File: src/rtl/fetch_ctrl_pkg.sv
// rtl/fetch_ctrl_pkg.sv - shared types for the instruction-fetch sequencer
package fetch_ctrl_pkg;

    localparam logic [31:0] RESET_PC_DEFAULT = 32'hBFC0_0000;

    typedef struct packed {
        logic        valid;
        logic [31:0] addr;
    } ibus_req_t;

    typedef struct packed {
        logic        addr_ok;
        logic        data_ok;
        logic [31:0] data;
    } ibus_resp_t;

    typedef enum logic [1:0] {
        ADDR = 2'd0,
        DATA = 2'd1,
        HOLD = 2'd2,
        ADEL = 2'd3
    } fetch_state_t;

endpackage

File: src/rtl/fetch_hold_reg.sv
// rtl/fetch_hold_reg.sv - word buffer that parks a fetched instruction while decode stalls
module fetch_hold_reg
    import fetch_ctrl_pkg::*;
(
    input  logic        clk,
    input  logic        reset,
    input  logic        load,
    input  logic        clear,
    input  logic [31:0] d,
    output logic [31:0] q,
    output logic        valid
);

    logic [31:0] data_q, data_d;
    logic        valid_q, valid_d;

    // load wins over clear so a same-cycle handover never loses a word
    always_comb begin
        data_d  = data_q;
        valid_d = valid_q;
        if (load) begin
            data_d  = d;
            valid_d = 1'b1;
        end else if (clear) begin
            data_d  = '0;
            valid_d = 1'b0;
        end
    end

    always_ff @(posedge clk or posedge reset) begin
        if (reset) begin
            data_q  <= '0;
            valid_q <= 1'b0;
        end else begin
            data_q  <= data_d;
            valid_q <= valid_d;
        end
    end

    assign q     = data_q;
    assign valid = valid_q;

endmodule

File: src/rtl/fetch_ctrl.sv
// rtl/fetch_ctrl.sv - fetch PC owner and single-outstanding ibus sequencer
module fetch_ctrl
    import fetch_ctrl_pkg::*;
#(
    parameter logic [31:0] RESET_PC = RESET_PC_DEFAULT
) (
    input  logic        clk,
    input  logic        reset,
    output ibus_req_t   ireq,
    input  ibus_resp_t  iresp,
    input  logic        redirect_valid,
    input  logic [31:0] redirect_pc,
    input  logic        stall,
    output ibus_resp_t  f_resp,
    output logic [31:0] f_pc
);

    fetch_state_t state_q, state_d;
    logic [31:0]  pc_q, pc_d;
    logic [31:0]  target_q, target_d;
    logic         discard_q, discard_d;

    logic         hold_load, hold_clear, hold_valid;
    logic [31:0]  hold_data;
    logic         misaligned;
    logic         resp_phase;

    ibus_req_t    ireq_c;
    ibus_resp_t   f_resp_c;
    logic [31:0]  f_pc_c;

    fetch_hold_reg u_hold (
        .clk   (clk),
        .reset (reset),
        .load  (hold_load),
        .clear (hold_clear),
        .d     (iresp.data),
        .q     (hold_data),
        .valid (hold_valid)
    );

    assign misaligned = (pc_q[1:0] != 2'b00);

    // An accepted request (DATA, or ADDR with addr_ok this cycle) watches data_ok
    assign resp_phase = (state_q == DATA) ||
                        ((state_q == ADDR) && !misaligned && iresp.addr_ok);

    always_comb begin
        state_d    = state_q;
        pc_d       = pc_q;
        target_d   = target_q;
        discard_d  = discard_q;
        hold_load  = 1'b0;
        hold_clear = 1'b0;
        ireq_c     = '0;
        f_resp_c   = '0;
        f_pc_c     = pc_q;

        case (state_q)
            ADDR, DATA: begin
                if (state_q == ADDR && misaligned) begin
                    // Synthesized AdEL word is presented in the same cycle
                    f_resp_c.data_ok = 1'b1;
                    if (redirect_valid) begin
                        pc_d = redirect_pc;
                    end else begin
                        state_d = ADEL;
                    end
                end else begin
                    if (state_q == ADDR) begin
                        ireq_c.valid = 1'b1;
                        ireq_c.addr  = pc_q;
                    end
                    if (resp_phase && iresp.data_ok) begin
                        state_d   = ADDR;
                        discard_d = 1'b0;
                        if (discard_q || redirect_valid) begin
                            pc_d = redirect_valid ? redirect_pc : target_q;
                        end else if (!stall) begin
                            f_resp_c.data_ok = 1'b1;
                            f_resp_c.data    = iresp.data;
                            pc_d             = pc_q + 32'd4;
                        end else begin
                            hold_load = 1'b1;
                            state_d   = HOLD;
                        end
                    end else begin
                        if (resp_phase) begin
                            state_d = DATA;
                        end
                        if (redirect_valid) begin
                            discard_d = 1'b1;
                            target_d  = redirect_pc;
                        end
                    end
                end
            end
            HOLD: begin
                f_resp_c.data_ok = hold_valid;
                f_resp_c.data    = hold_data;
                if (redirect_valid) begin
                    pc_d       = redirect_pc;
                    hold_clear = 1'b1;
                    state_d    = ADDR;
                end else if (!stall) begin
                    pc_d       = pc_q + 32'd4;
                    hold_clear = 1'b1;
                    state_d    = ADDR;
                end
            end
            ADEL: begin
                f_resp_c.data_ok = 1'b1;
                if (redirect_valid) begin
                    pc_d    = redirect_pc;
                    state_d = ADDR;
                end
            end
            default: begin
                state_d = ADDR;
            end
        endcase

        // Outputs are quiet while reset is held, regardless of bus activity
        if (reset) begin
            ireq_c.valid = 1'b0;
            f_resp_c     = '0;
            f_pc_c       = RESET_PC;
        end
    end

    always_ff @(posedge clk or posedge reset) begin
        if (reset) begin
            state_q   <= ADDR;
            pc_q      <= RESET_PC;
            target_q  <= RESET_PC;
            discard_q <= 1'b0;
        end else begin
            state_q   <= state_d;
            pc_q      <= pc_d;
            target_q  <= target_d;
            discard_q <= discard_d;
        end
    end

    assign ireq   = ireq_c;
    assign f_resp = f_resp_c;
    assign f_pc   = f_pc_c;

endmodule

File: config.mk
export PLATFORM = asap7
export DESIGN_NAME = fetch_ctrl
export DESIGN_NICKNAME = d
export VERILOG_FILES = /design/src/rtl/fetch_ctrl_pkg.sv /design/src/rtl/fetch_hold_reg.sv /design/src/rtl/fetch_ctrl.sv
export SDC_FILE = /design/constraint.sdc
export NUM_CORES = 1
export LEC_CHECK = 0
export ABC_AREA = 1
export BUFFER_PORTS_ARGS = -buffer_cell BUFx4_ASAP7_75t_R
export CAP_MARGIN = 25
export CORE_UTILIZATION = 60
export CORNER = TC
export DETAILED_ROUTE_END_ITERATION = 10
export GPL_TIMING_DRIVEN = 0
export PLACE_DENSITY = 0.95
export SLEW_MARGIN = 10
export SYNTH_ARGS = -nofsm -noshare
export SYNTH_HDL_FRONTEND = slang
export SYNTH_SLANG_ARGS = --single-unit
File: constraint.sdc
# times in ps, capacitances in fF
create_clock -name clk -period 645 [get_ports clk]
set_input_delay 96.75 -clock clk [delete_from_list [all_inputs] [get_ports clk]]
set_output_delay 96.75 -clock clk [all_outputs]
set_load 5 [all_outputs]
# Word level (Yosys, flattened, before mapping)
# Cells that the tools add are included.
# totals
out_inout_bits	99
in_bits	70
word_cells	77
reg_bits	100
# op_classes
n_reduce_logical	15
n_mux	45
add_sub_neg	1
eq_ne	8
bitwise	2
# ops
cell	n
32-bit two-way mux	11
33-bit two-way mux	7
32-bit case mux with 3 select lines	1
32-bit case mux with 2 select lines	1
32-bit by 3-bit adder with 32-bit output (second input constant)	1
2-bit two-way mux	9
1-bit two-way mux	14
3-bit inequality test (second input constant)	3
2-bit case mux with 3 select lines	1
3-bit AND reduction	2
2-bit nonzero test	3
2-bit == test (second input constant)	2
1-bit logical AND	4
4-bit inequality test (second input constant)	1
4-bit AND reduction	1
1-bit case mux with 3 select lines	1
2-bit by 1-bit == test with 1-bit output (second input constant)	1
2-bit logical NOT	1
1-bit logical OR	2
2-bit inequality test (second input constant)	1
1-bit inverter	2
2-bit OR reduction	1
1-bit logical NOT	1

# Depth between registers and ports, before layout
# Gate-level depths: netlist of the first run.
# depth
ltp_word	10
mapped_depth	11
ltp_nobuf	10

# Hierarchy
# A second synthesis of the first run with hierarchy kept.
# unflattened
hier_cells	939
hier_area_um2	114.570
# by_module_without_submodules
module	area_each_um2	seq_area_each_um2	n_inst	cells_each
fetch_ctrl	92.437	25.398	1	796
fetch_hold_reg	22.132	12.510	1	143

# Worst setup path after synthesis of the first run
# No wires, ideal clock.
# synth_timing
kind	input port to output port
start	input reset
end	output f_pc[22]
path_slack_ps	128.2
cell_stages	4
path_buffers	2
required_ps	548.2
arrival_ps	420.1
path_cell_list	BUFx2 INVx1 BUFx2 NAND2x1
# synth_between
elab_chain_cells	1
# synth_lines
element	line_no	source
from (decl)	fetch_ctrl.sv:8	input logic reset,
32-bit two-way mux	fetch_ctrl.sv:124	if (reset) begin
to (decl)	fetch_ctrl.sv:15	output logic [31:0] f_pc
# No other way between the ends.

==> impl_results.md, run 1 <==
- Run status: finished, final reports clean
- Post-Syn Instances: a little over 900
- Utilization of the core after routing: 75.8%
- Max IR drop VDD: 0.00280 V
- Worst-path cell with the longest stage delay: DFFASRHQNx1
- Crit path from: pc_q[0]
- Die width: between 15 and 20 um
- Setup repair after global routing missed its margin: false
- Via count of the first global-routing pass: between 8000 and 9000
- Cell internal pwr: 0.711 mW
- Dominant cell type by count on the critical path: NAND2x2
- Setup-failing EPs final: 0
- Sum of internal, switching and leakage power: between 1 and 1.5 mW
- Die area: about 250 um^2
- Detailed-route DRC error count: 0
- Dpl ws: between 150 and 200 ps
- Arrival time at the worst endpoint: a little over 400 ps
- Distinct cell type count after synthesis: 39
- Finished layout cell area: 141 um^2
- Number of DRC markers after the initial detailed-route iteration: roughly 230
- Clock tree sinks: 100
- Number of diodes: 0
- Maximum clock insertion buffer count: 2
- Part of the total power dissipated in sequential elements: approximately 25%
- TritonRoute pass-1 iters: 4
- Combinational share of power: between 60% and 70%
- Row Count: 50
- Sum of routed wire length over all layers: 3.07 mm
- Clock transition at path regs: 32 ps
- Cell accounting for the most synthesized area: DFFASRHQNx1
- Delay of the slowest cell on the worst path: 79 ps
- Number of H-tree levels: 3
- Post-layout nets: between 1000 and 1500
- Switching fraction of total power: 48.9%
- Vias per std cell: between 7 and 8
- Final sum of negative setup slack: 0 ps
- HPWL after DPL: roughly 2.4 mm
- Final number of hold-violating endpoints: 0
- Power share of the clock group: roughly 7.3%
- Gpl congestion: ~0.62
- Number of nets with antenna violations after detailed routing: 0
- Total of warnings raised by yosys: 1
- TritonCTS clock tree: done
- Via count: between 9000 and 10000
- First-pass GRT wire length: roughly 4.7 mm
- Share of the synthesized area in the top cell type: 33.1%
- R2R depth: 8
- Category of the critical setup timing path: flip-flop to output port
- Area of the core: 186 um^2
- Net load switching power: between 0.6 and 0.7 mW
- Data required time of the critical path: approximately 550 ps
- Starting density of the core: 61.7%
- Per-cell routed wire length: 2.35 um
- Cell leakage power: approximately 110 nW
- Yosys reg bits: 100
- Worst Clk Skew: around 5.7 ps
- IO Pins: ~170
- Power Dens Cells: 9870 nW/um^2
- Async set or reset register ratio after synthesis: 100%
- Root buffer cell: BUFx4
- Final min period: 505 ps
- Overall global routing resource usage: 14.6%
- Worst slew slack as a fraction of its limit: 72.2%
- TritonCTS Buffers: 9
- Sequential element share of the synthesized area: between 30% and 40%
- Placement Cell Area: roughly 140 um^2
- Max-cap violations: 0
- Slew at the pin with the worst max-slew slack: about 90 ps
- Worst reg-to-reg setup slack: a little under 300 ps
- Port Buf Inserts: 162
- Most used DFF post-synth: DFFASRHQNx1
- Min setup slack post-route: between 100 and 150 ps
- Post-CTS sizing: 0
- Final Max Tran Viols: 0
- Setup Fix Bufs, Post-CTS: 0
- Clock latency on the worst-skew pair: around 68 ps
- Worst flop-to-flop path startpoint: pc_q[0]
- Class of the tightest hold or removal check: primary input to flip-flop
- Layout overhead on the synthesized area: 22.9%
- Summed instance area of the synthesized netlist: 115 um^2
- Worst-path maximum fanout: 10
- Syn Area/Cell: around 0.12 um^2
- Leftover overflow at the end of global routing: 0
- Die boundary height: around 16 um
- Cell breakdown of the critical path: NAND2x2 -> OAI21x1 -> NAND2x2 -> INVx4 -> NAND2x2 -> NOR2x2 -> BUFx2 -> AO32x1 -> AND2x2 -> BUFx4
- Fraction of final layout cells with drive strength greater than 1: 35.9%
- Crit share post-route: between 70% and 80%
- Largest net degree at the start of global routing: 49
- CTS Hold Buffers Added: 0
- End of the worst register-to-register path: pc_q[18]
- Leading post-synthesis cells by instance count: 112 x NOR2x1, 100 x DFFASRHQNx1, 99 x INVx1
- Worst Setup EP: f_resp[26]
- Max frequency: between 1.5 and 2 GHz
- Kind of end point of the critical path: output port
- Cell types with the largest area share after synthesis: DFFASRHQNx1 33%, NOR2x1 8.5%, AO21x1 7.2%
- CP startpoint kind: flip-flop
- Most repeated cell in the gate-level netlist after synthesis: NOR2x1
stage by stage:
stage          instances  hold WS (ps)
2_1_floorplan       1028          57.0
3_3_place_gp        1290          58.8
3_5_place_dp        1292          59.2
4_1_cts             1307          51.5
5_1_grt             1307          47.7
6_report            1307          51.2
metal layers:
layer	global-route usage (%)	vias up	share of wire, %	routed length (um)
M4	4.17	126	18	548
M3	29.5	1017	49	1500
M1	-	3585	-	-
M2	34.4	5261	30	914
M6	0	0	0.16	5
M5	3.42	6	3.1	95
M7	0	-	0	0
power by group through the flow:
stage | Sequential, mW | Combinational, mW | Clock (mW)
floorplan | 0.350 | 0.748 | 0
global placement | 0.357 | 0.906 | 0
detailed placement | 0.359 | 0.920 | 0
CTS | 0.353 | 0.922 | 0.101
global route | 0.358 | 0.964 | 0.106
finish | 0.353 | 0.935 | 0.101
logic make-up (layout without fill, tap and decap cells):
logic type	Yosys count	count (layout)	share of synthesized area [%]
simple gates	328	328	26.4
compound gates	312	312	30.6
buf+inv	183	362	9.56
flops	100	100	33.1
other cells	2	103	0.0763
xor+xnor	2	2	0.280
layout by cell type (no fill, tap or decap), types with 36 or more instances in the layout:
cell type / Yosys / final
AND2x2: 87 / 87
AO21x1: 95 / 95
AO32x1: 48 / 48
AOI21x1: 39 / 39
BUFx2: 57 / 56
BUFx4: 0 / 172
DFFASRHQNx1: 100 / 100
INVx1: 99 / 99
NAND2x1: 64 / 64
NOR2x1: 112 / 112
OAI21x1: 36 / 36
TIEHIx1: 1 / 100
worst min-delay path by stage:
stage,endpoint,startpoint,slack [ps],cells after the start
3_5_place_dp,u_hold.valid,u_hold.valid,59,1
4_1_cts,u_hold.q[9],iresp[9],51,2
2_1_floorplan,u_hold.valid,u_hold.valid,57,1
5_1_grt,u_hold.q[9],iresp[9],48,2
3_3_place_gp,u_hold.valid,u_hold.valid,59,1
6_report,u_hold.q[4],iresp[4],51,2
state kept, by name, indices dropped and copies added, names as in the netlist:
register	cells
u_hold.valid	1
state_q	2
discard_q	1
target_q	32
u_hold.q	32
pc_q	32
worst max-delay path, delay by kind of cell (launching register included):
family / cells / cell delay, ps
AOI/OAI and AO/OA: 2 / 52
and+or+nand+nor: 5 / 122
DFF: 1 / 79
buffers and inverters: 3 / 82
final cells by class:
| type | count | area (um^2) |
|---|---|---|
| Timing Repair Buffer | 164 | 17.3 |
| Buffer | 76 | 6.14 |
| Tie cell | 103 | 4.51 |
| Tap cell | 100 | 2.92 |
| Clock inverter | 5 | 0.437 |
| Fill cell | 964 | 45.0 |
| Multi-Input combinational cell | 642 | 65.7 |
| Sequential cell | 100 | 37.9 |
| Clock buffer | 10 | 1.12 |
| Inverter | 107 | 4.86 |
Power figures use the tool's default switching activity.
==> run 2, diff against run 1 <==
--- a/config.mk
+++ b/config.mk
@@ -8,11 +8,11 @@
 export ABC_AREA = 1
 export BUFFER_PORTS_ARGS = -buffer_cell BUFx4_ASAP7_75t_R
 export CAP_MARGIN = 25
-export CORE_UTILIZATION = 60
+export CORE_UTILIZATION = 52
 export CORNER = TC
 export DETAILED_ROUTE_END_ITERATION = 10
 export GPL_TIMING_DRIVEN = 0
-export PLACE_DENSITY = 0.95
+export PLACE_DENSITY = 0.92
 export SLEW_MARGIN = 10
 export SYNTH_ARGS = -nofsm -noshare
 export SYNTH_HDL_FRONTEND = slang
==> constraint.sdc (replaced) <==
# times in ps, capacitances in fF
create_clock -name clk -period 460 [get_ports clk]
set_input_delay 69 -clock clk [delete_from_list [all_inputs] [get_ports clk]]
set_output_delay 69 -clock clk [all_outputs]
set_load 5 [all_outputs]
==> run 2 against run 1 <==
Against the previous run:
- worst hold slack lost 26 ps
- sequential cell count stayed put
- cell count increased by 0.84%
- final area increased by 0.40%
- global-route usage fell by 1.7 points
- non-clock buffer count rose by 3
- via count fell by 0.36%
- die area grew 13%
- critical endpoint is now f_resp[15]
- highest routed layer unchanged
==> impl_results.md, run 2 (synthesized netlist as in run 1, its figures left out) <==
- Number of nets with antenna violations after detailed routing: 0 (unchanged)
- Number of H-tree levels: 3 (unchanged)
- Via count of the first global-routing pass: 8867 (was 8890)
- TritonRoute pass-1 iters: 6 (was 4)
- Worst-path maximum fanout: 10 (unchanged)
- TritonCTS clock tree: done (unchanged)
- Worst slew slack as a fraction of its limit: 63.9% (was 72.2%)
- Kind of end point of the critical path: output port (unchanged)
- Final min period: 450 ps
- Largest net degree at the start of global routing: 48 (was 49)
- Worst Clk Skew: 5.60 ps (was 5.71 ps)
- Slew at the pin with the worst max-slew slack: 115 ps (was 88.9 ps)
- HPWL after DPL: 2.42 mm (was 2.41 mm)
- Cell breakdown of the critical path: NAND2x2 -> OAI21x1 -> NAND2x2 -> INVx4 -> NAND2x2 -> NOR2x2 -> BUFx3 -> AO32x1 -> AND2x2 -> BUFx4 (was NAND2x2 -> OAI21x1 -> NAND2x2 -> INVx4 -> NAND2x2 -> NOR2x2 -> BUFx2 -> AO32x1 -> AND2x2 -> BUFx4)
- Worst-path cell with the longest stage delay: DFFASRHQNx1 (unchanged)
- Maximum clock insertion buffer count: 2 (unchanged)
- M4 Routed Length: 517 um (was 548 um)
- Die area: 284 um^2 (was 250 um^2)
- Sum of routed wire length over all layers: 3.07 mm (about the same)
- Max frequency: around 2.2 GHz
- Final Max Tran Viols: 0 (unchanged)
- Post-layout nets: 1276 (was 1273)
- Top library cells by usage in the layout, fill and taps aside: 172 x BUFx4, 112 x NOR2x1, 100 x DFFASRHQNx1, 100 x TIEHIx1, 99 x INVx1 (unchanged)
- Run status: finished, final reports clean (unchanged)
- Final sum of negative setup slack: 0 ps (unchanged)
- First-pass GRT wire length: 4.68 mm (was 4.66 mm)
- Max-cap violations: 0 (unchanged)
- Commonest non-fill, non-tap cell in the layout: BUFx4 (unchanged)
- Vias per std cell: 7.56 (was 7.65)
- Row Count: 54 (was 50)
- Data required time of the critical path: 391 ps (was 548 ps)
- Die width: 16.8 um (was 15.8 um)
- Starting density of the core: 53.1% (was 61.7%)
- Setup repair after global routing missed its margin: false (unchanged)
- Cell leakage power: 112 nW (was 111 nW)
- Overall global routing resource usage: 12.9% (was 14.6%)
- Layout overhead on the synthesized area: 23.4% (was 22.9%)
- Leftover overflow at the end of global routing: 0 (unchanged)
- Delay of the slowest cell on the worst path: 78 ps (was 79 ps)
- CTS Hold Buffers Added: 0 (unchanged)
- Power Dens Cells: 13800 nW/um^2 (was 9870 nW/um^2)
- Per-cell routed wire length: 2.33 um (was 2.35 um)
- Number of DRC markers after the initial detailed-route iteration: 269 (was 232)
- IO Pins: 169 (unchanged)
- Clock tree sinks: 100 (unchanged)
- Fraction of final layout cells with drive strength greater than 1: 36.0% (was 35.9%)
- Setup-failing EPs final: 0 (unchanged)
- Root buffer cell: BUFx4 (unchanged)
- TritonCTS Buffers: 9 (unchanged)
- Area of the core: 216 um^2 (was 186 um^2)
- Port Buf Inserts: 162 (unchanged)
- Routed M3 length: 1.48 mm (was 1.50 mm)
- Detailed-route DRC error count: 0 (unchanged)
- Class of the tightest hold or removal check: primary input to flip-flop (unchanged)
- Arrival time at the worst endpoint: 381 ps (was 408 ps)
- Number of diodes: 0 (unchanged)
- Crit share post-route: between 90% and 100%
- Category of the critical setup timing path: flip-flop to output port (unchanged)
- Gpl congestion: 0.609 (was 0.620)
- Final number of hold-violating endpoints: 0 (unchanged)
- Via count: 9959 (was 9995)
- Dominant cell type by count on the critical path: NAND2x2 (unchanged)
- Clock transition at path regs: 29 ps (was 32 ps)
- CP startpoint kind: flip-flop (unchanged)
- Utilization of the core after routing: 65.6% (was 75.8%)
- Wire length on M2: 941 um (was 914 um)
- Clock latency on the worst-skew pair: 69 ps (was 68 ps)
- Max IR drop VDD: 0.00417 V (was 0.00280 V)
- Die boundary height: 16.8 um (was 15.8 um)
-- run 2: changes by cell type in the layout (fill, tap and decap cells not counted) --
cell / previous run / this run
INVx4: 4 / 1
BUFx3: 14 / 20
INVx5: 1 / 0
BUFx8: 0 / 1
-- run 2: routing by layer --
layer	global-route usage, %	vias to the layer above	part of all wire (%)
M7	0	-	0
M3	26.2	1023	48
M4	3.24	126	17
M5	3.40	6	4.0
M2	30.2	5213	31
M1	-	3591	-
M6	0	0	0.065
-- run 2: final cells by class --
type,count,area [um^2]
repair buffers,167,17.6
well taps,108,3.15
inverters,107,4.86
clock buffers,14,1.52
flip-flops and latches,100,37.9
fillers,1102,74.3
clock inverters,1,0.0729
plain buffers,76,6.18
multi-input cells,642,65.7
tie cells,103,4.51
-- run 2: where the power goes --
part           switching, mW  internal, mW
clock                 0.0840        0.0590
sequential            0.0857         0.409
combinational          0.772         0.542
-- run 2: stage by stage --
step / setup slack [ps] / std cells / hold WS (ps) / total power, mW / cell area (um^2)
2_1_floorplan: 68.5 / 1028 / 57.0 / 1.54 / 119
3_3_place_gp: 12.1 / 1298 / 58.7 / 1.77 / 139
3_5_place_dp: 36.8 / 1300 / 60.3 / 1.79 / 140
4_1_cts: 6.76 / 1316 / 25.7 / 1.93 / 141
5_1_grt: 0.809 / 1318 / 21.9 / 2.01 / 141
6_report: 9.95 / 1318 / 25.5 / 1.95 / 141
-- run 2: worst paths after layout --
path                            slack, ps    startpoint           end  depth (start not counted)
min in group asynchronous              90         reset  u_hold.q[29]                          3
worst min register to register         60  u_hold.valid  u_hold.valid                          1
worst max-delay path                   10       pc_q[0]    f_resp[15]                         10
worst min-delay path                   26      iresp[5]   u_hold.q[5]                          2
max in group asynchronous             216         reset  target_q[27]                          5
worst max register to register        114       pc_q[0]   target_q[8]                          9
-- run 2: timing repair --
item / CTS / global route
gates resized for setup: 0 / 3
setup buffers: 1 / 2
pin swaps: 1 / 0
setup endpoints to repair: 30 / 29
-- run 2: worst max-delay path, delay by kind of cell, from the launching register on --
kind / cells / cell delay (ps)
DFF: 1 / 78
AOI/OAI and AO/OA: 2 / 50
buffers and inverters: 3 / 74
and+or+nand+nor: 5 / 105
==> run 3, diff against run 2 <==
--- a/config.mk
+++ b/config.mk
@@ -12,6 +12,7 @@
 export CORNER = TC
 export DETAILED_ROUTE_END_ITERATION = 10
 export GPL_TIMING_DRIVEN = 0
+export MAX_ROUTING_LAYER = M5
 export PLACE_DENSITY = 0.92
 export SLEW_MARGIN = 10
 export SYNTH_ARGS = -nofsm -noshare
==> run 3 against run 2 <==
Against the previous run:
- global-route usage increased by 3.9 points
- sequential share of layout area unchanged
- via count decreased by 0.79%
- critical path depth unchanged
- clock skew about the same
- die area unchanged
- first-iteration DRC count increased by 1.9%
- core utilization unchanged
- sequential power about the same
- clock power about the same
- final area unchanged
==> impl_results.md, run 3 (synthesized netlist as in run 1, its figures left out) <==
- End of the worst register-to-register path: target_q[8] (unchanged)
- Setup repair after global routing missed its margin: false (unchanged)
- Arrival time at the worst endpoint: 380 ps (was 381 ps)
- Detailed-route DRC error count: 0 (unchanged)
- Max-cap violations: 0 (unchanged)
- Post-layout nets: 1276 (unchanged)
- Class of the tightest hold or removal check: primary input to flip-flop (unchanged)
- Run status: finished, final reports clean (unchanged)
- Starting density of the core: 53.1% (unchanged)
- Leftover overflow at the end of global routing: 0 (unchanged)
- Worst flop-to-flop path startpoint: pc_q[0] (unchanged)
- Number of diodes: 0 (unchanged)
- Clock transition at path regs: 29 ps (about the same)
- Final min period: 449 ps (was 450 ps)
- Data required time of the critical path: 391 ps (about the same)
- Vias per std cell: 7.50 (was 7.56)
- Die width: 16.8 um (unchanged)
- Crit path from: pc_q[0] (unchanged)
- Category of the critical setup timing path: flip-flop to output port (unchanged)
- Largest net degree at the start of global routing: 48 (unchanged)
- Number of nets with antenna violations after detailed routing: 0 (unchanged)
- Clock latency on the worst-skew pair: 69 ps (about the same)
- Gpl congestion: 0.670 (was 0.609)
- Utilization of the core after routing: 65.6% (unchanged)
- Layout overhead on the synthesized area: 23.4% (unchanged)
- Via count: 9880 (was 9959)
- Final Max Tran Viols: 0 (unchanged)
- Power Dens Cells: 13800 nW/um^2 (about the same)
- Setup-failing EPs final: 0 (unchanged)
- Per-cell routed wire length: 2.33 um (about the same)
- Clock tree sinks: 100 (unchanged)
- R2R depth: 9 (unchanged)
- Crit share post-route: 97.5% (was 97.8%)
- TritonCTS Buffers: 9 (unchanged)
- Top library cells by usage in the layout, fill and taps aside: 172 x BUFx4, 112 x NOR2x1, 100 x DFFASRHQNx1, 100 x TIEHIx1, 99 x INVx1 (unchanged)
- Final number of hold-violating endpoints: 0 (unchanged)
- Fraction of final layout cells with drive strength greater than 1: 36.0% (unchanged)
- CTS Hold Buffers Added: 0 (unchanged)
- IO Pins: 169 (unchanged)
- Worst slew slack as a fraction of its limit: 64.4% (was 63.9%)
- Worst reg-to-reg setup slack: 115 ps (was 114 ps)
- Number of DRC markers after the initial detailed-route iteration: 274 (was 269)
- Area of the core: 216 um^2 (unchanged)
- Slew at the pin with the worst max-slew slack: 114 ps (was 115 ps)
- Sum of routed wire length over all layers: 3.08 mm (was 3.07 mm)
- Commonest non-fill, non-tap cell in the layout: BUFx4 (unchanged)
- Cell leakage power: 112 nW (unchanged)
- Die boundary height: 16.8 um (unchanged)
- Via count of the first global-routing pass: 8821 (was 8867)
- Max IR drop VDD: 0.00418 V (was 0.00417 V)
- TritonRoute pass-1 iters: 7 (was 6)
- Number of H-tree levels: 3 (unchanged)
- Final sum of negative setup slack: 0 ps (unchanged)
- Root buffer cell: BUFx4 (unchanged)
- First-pass GRT wire length: 4.67 mm (was 4.68 mm)
- Worst Setup EP: f_resp[8] (was f_resp[15])
- TritonCTS clock tree: done (unchanged)
- Kind of end point of the critical path: output port (unchanged)
- Worst Clk Skew: 5.58 ps (was 5.60 ps)
- Port Buf Inserts: 162 (unchanged)
- Overall global routing resource usage: 16.8% (was 12.9%)
- Worst-path maximum fanout: 10 (unchanged)
- Row Count: 54 (unchanged)
- Max frequency: 2.23 GHz (was 2.22 GHz)
- CP startpoint kind: flip-flop (unchanged)
- Die area: 284 um^2 (unchanged)
- Maximum clock insertion buffer count: 2 (unchanged)
- HPWL after DPL: 2.42 mm (unchanged)
## run 3: worst min-delay path by stage
| stage | start | end | slack (ps) | cells past startpoint |
|---|---|---|---|---|
| 2_1_floorplan | u_hold.valid | u_hold.valid | 57 | 1 |
| 3_3_place_gp | u_hold.valid | u_hold.valid | 59 | 1 |
| 3_5_place_dp | u_hold.valid | u_hold.valid | 60 | 1 |
| 4_1_cts | iresp[5] | u_hold.q[5] | 26 | 2 |
| 5_1_grt | iresp[8] | u_hold.q[8] | 22 | 2 |
| 6_report | iresp[5] | u_hold.q[5] | 26 | 2 |
## run 3: report_power, final
| group | internal, mW | switching, mW |
|---|---|---|
| combinational | 0.542 | 0.773 |
| clock | 0.0590 | 0.0844 |
| sequential | 0.409 | 0.0855 |
| total | 1.01 | 0.943 |
## run 3: through the flow
stage          instances  worst slack [ps]  hold slack [ps]  instance area (um^2)  power, mW
2_1_floorplan       1028              68.5             57.0                   119       1.54
3_3_place_gp        1298              12.0             58.8                   139       1.77
3_5_place_dp        1300              36.6             60.3                   140       1.79
4_1_cts             1316              6.61             25.7                   141       1.93
5_1_grt             1318             0.855             22.1                   141       2.01
6_report            1318              11.4             25.7                   141       1.95
## run 3: timing repair
action / CTS / global route
endpoints found under the setup margin: 30 / 29
setup buffers: 1 / 2
gates resized for setup: 0 / 3
pin swaps: 1 / 0
## run 3: routing by layer
metal,wire (um),up-vias,track usage [%]
M6,0,0,-
M3,1500,987,26.4
M2,964,5173,30.2
M1,-,3591,-
M4,498,129,3.08
M5,115,0,3.19
M7,0,-,-
## run 3: final cells by class
type / instances / area, um^2
fill: 1102 / 74.3
multi-input combinational: 642 / 65.7
sequential: 100 / 37.9
timing repair buffer: 167 / 17.6
buffer: 76 / 6.18
inverter: 107 / 4.86
tie: 103 / 4.51
tap: 108 / 3.15
clock buffer: 14 / 1.52
clock inverter: 1 / 0.0729
## run 3: critical path: stages, from the launching register on
cell and delay [ps]:
DFFASRHQNx1 78, NAND2x2 28, OAI21x1 17, NAND2x2 19, INVx4 10, NAND2x2 14
NOR2x2 24, BUFx3 34, AO32x1 34, AND2x2 20, BUFx4 30
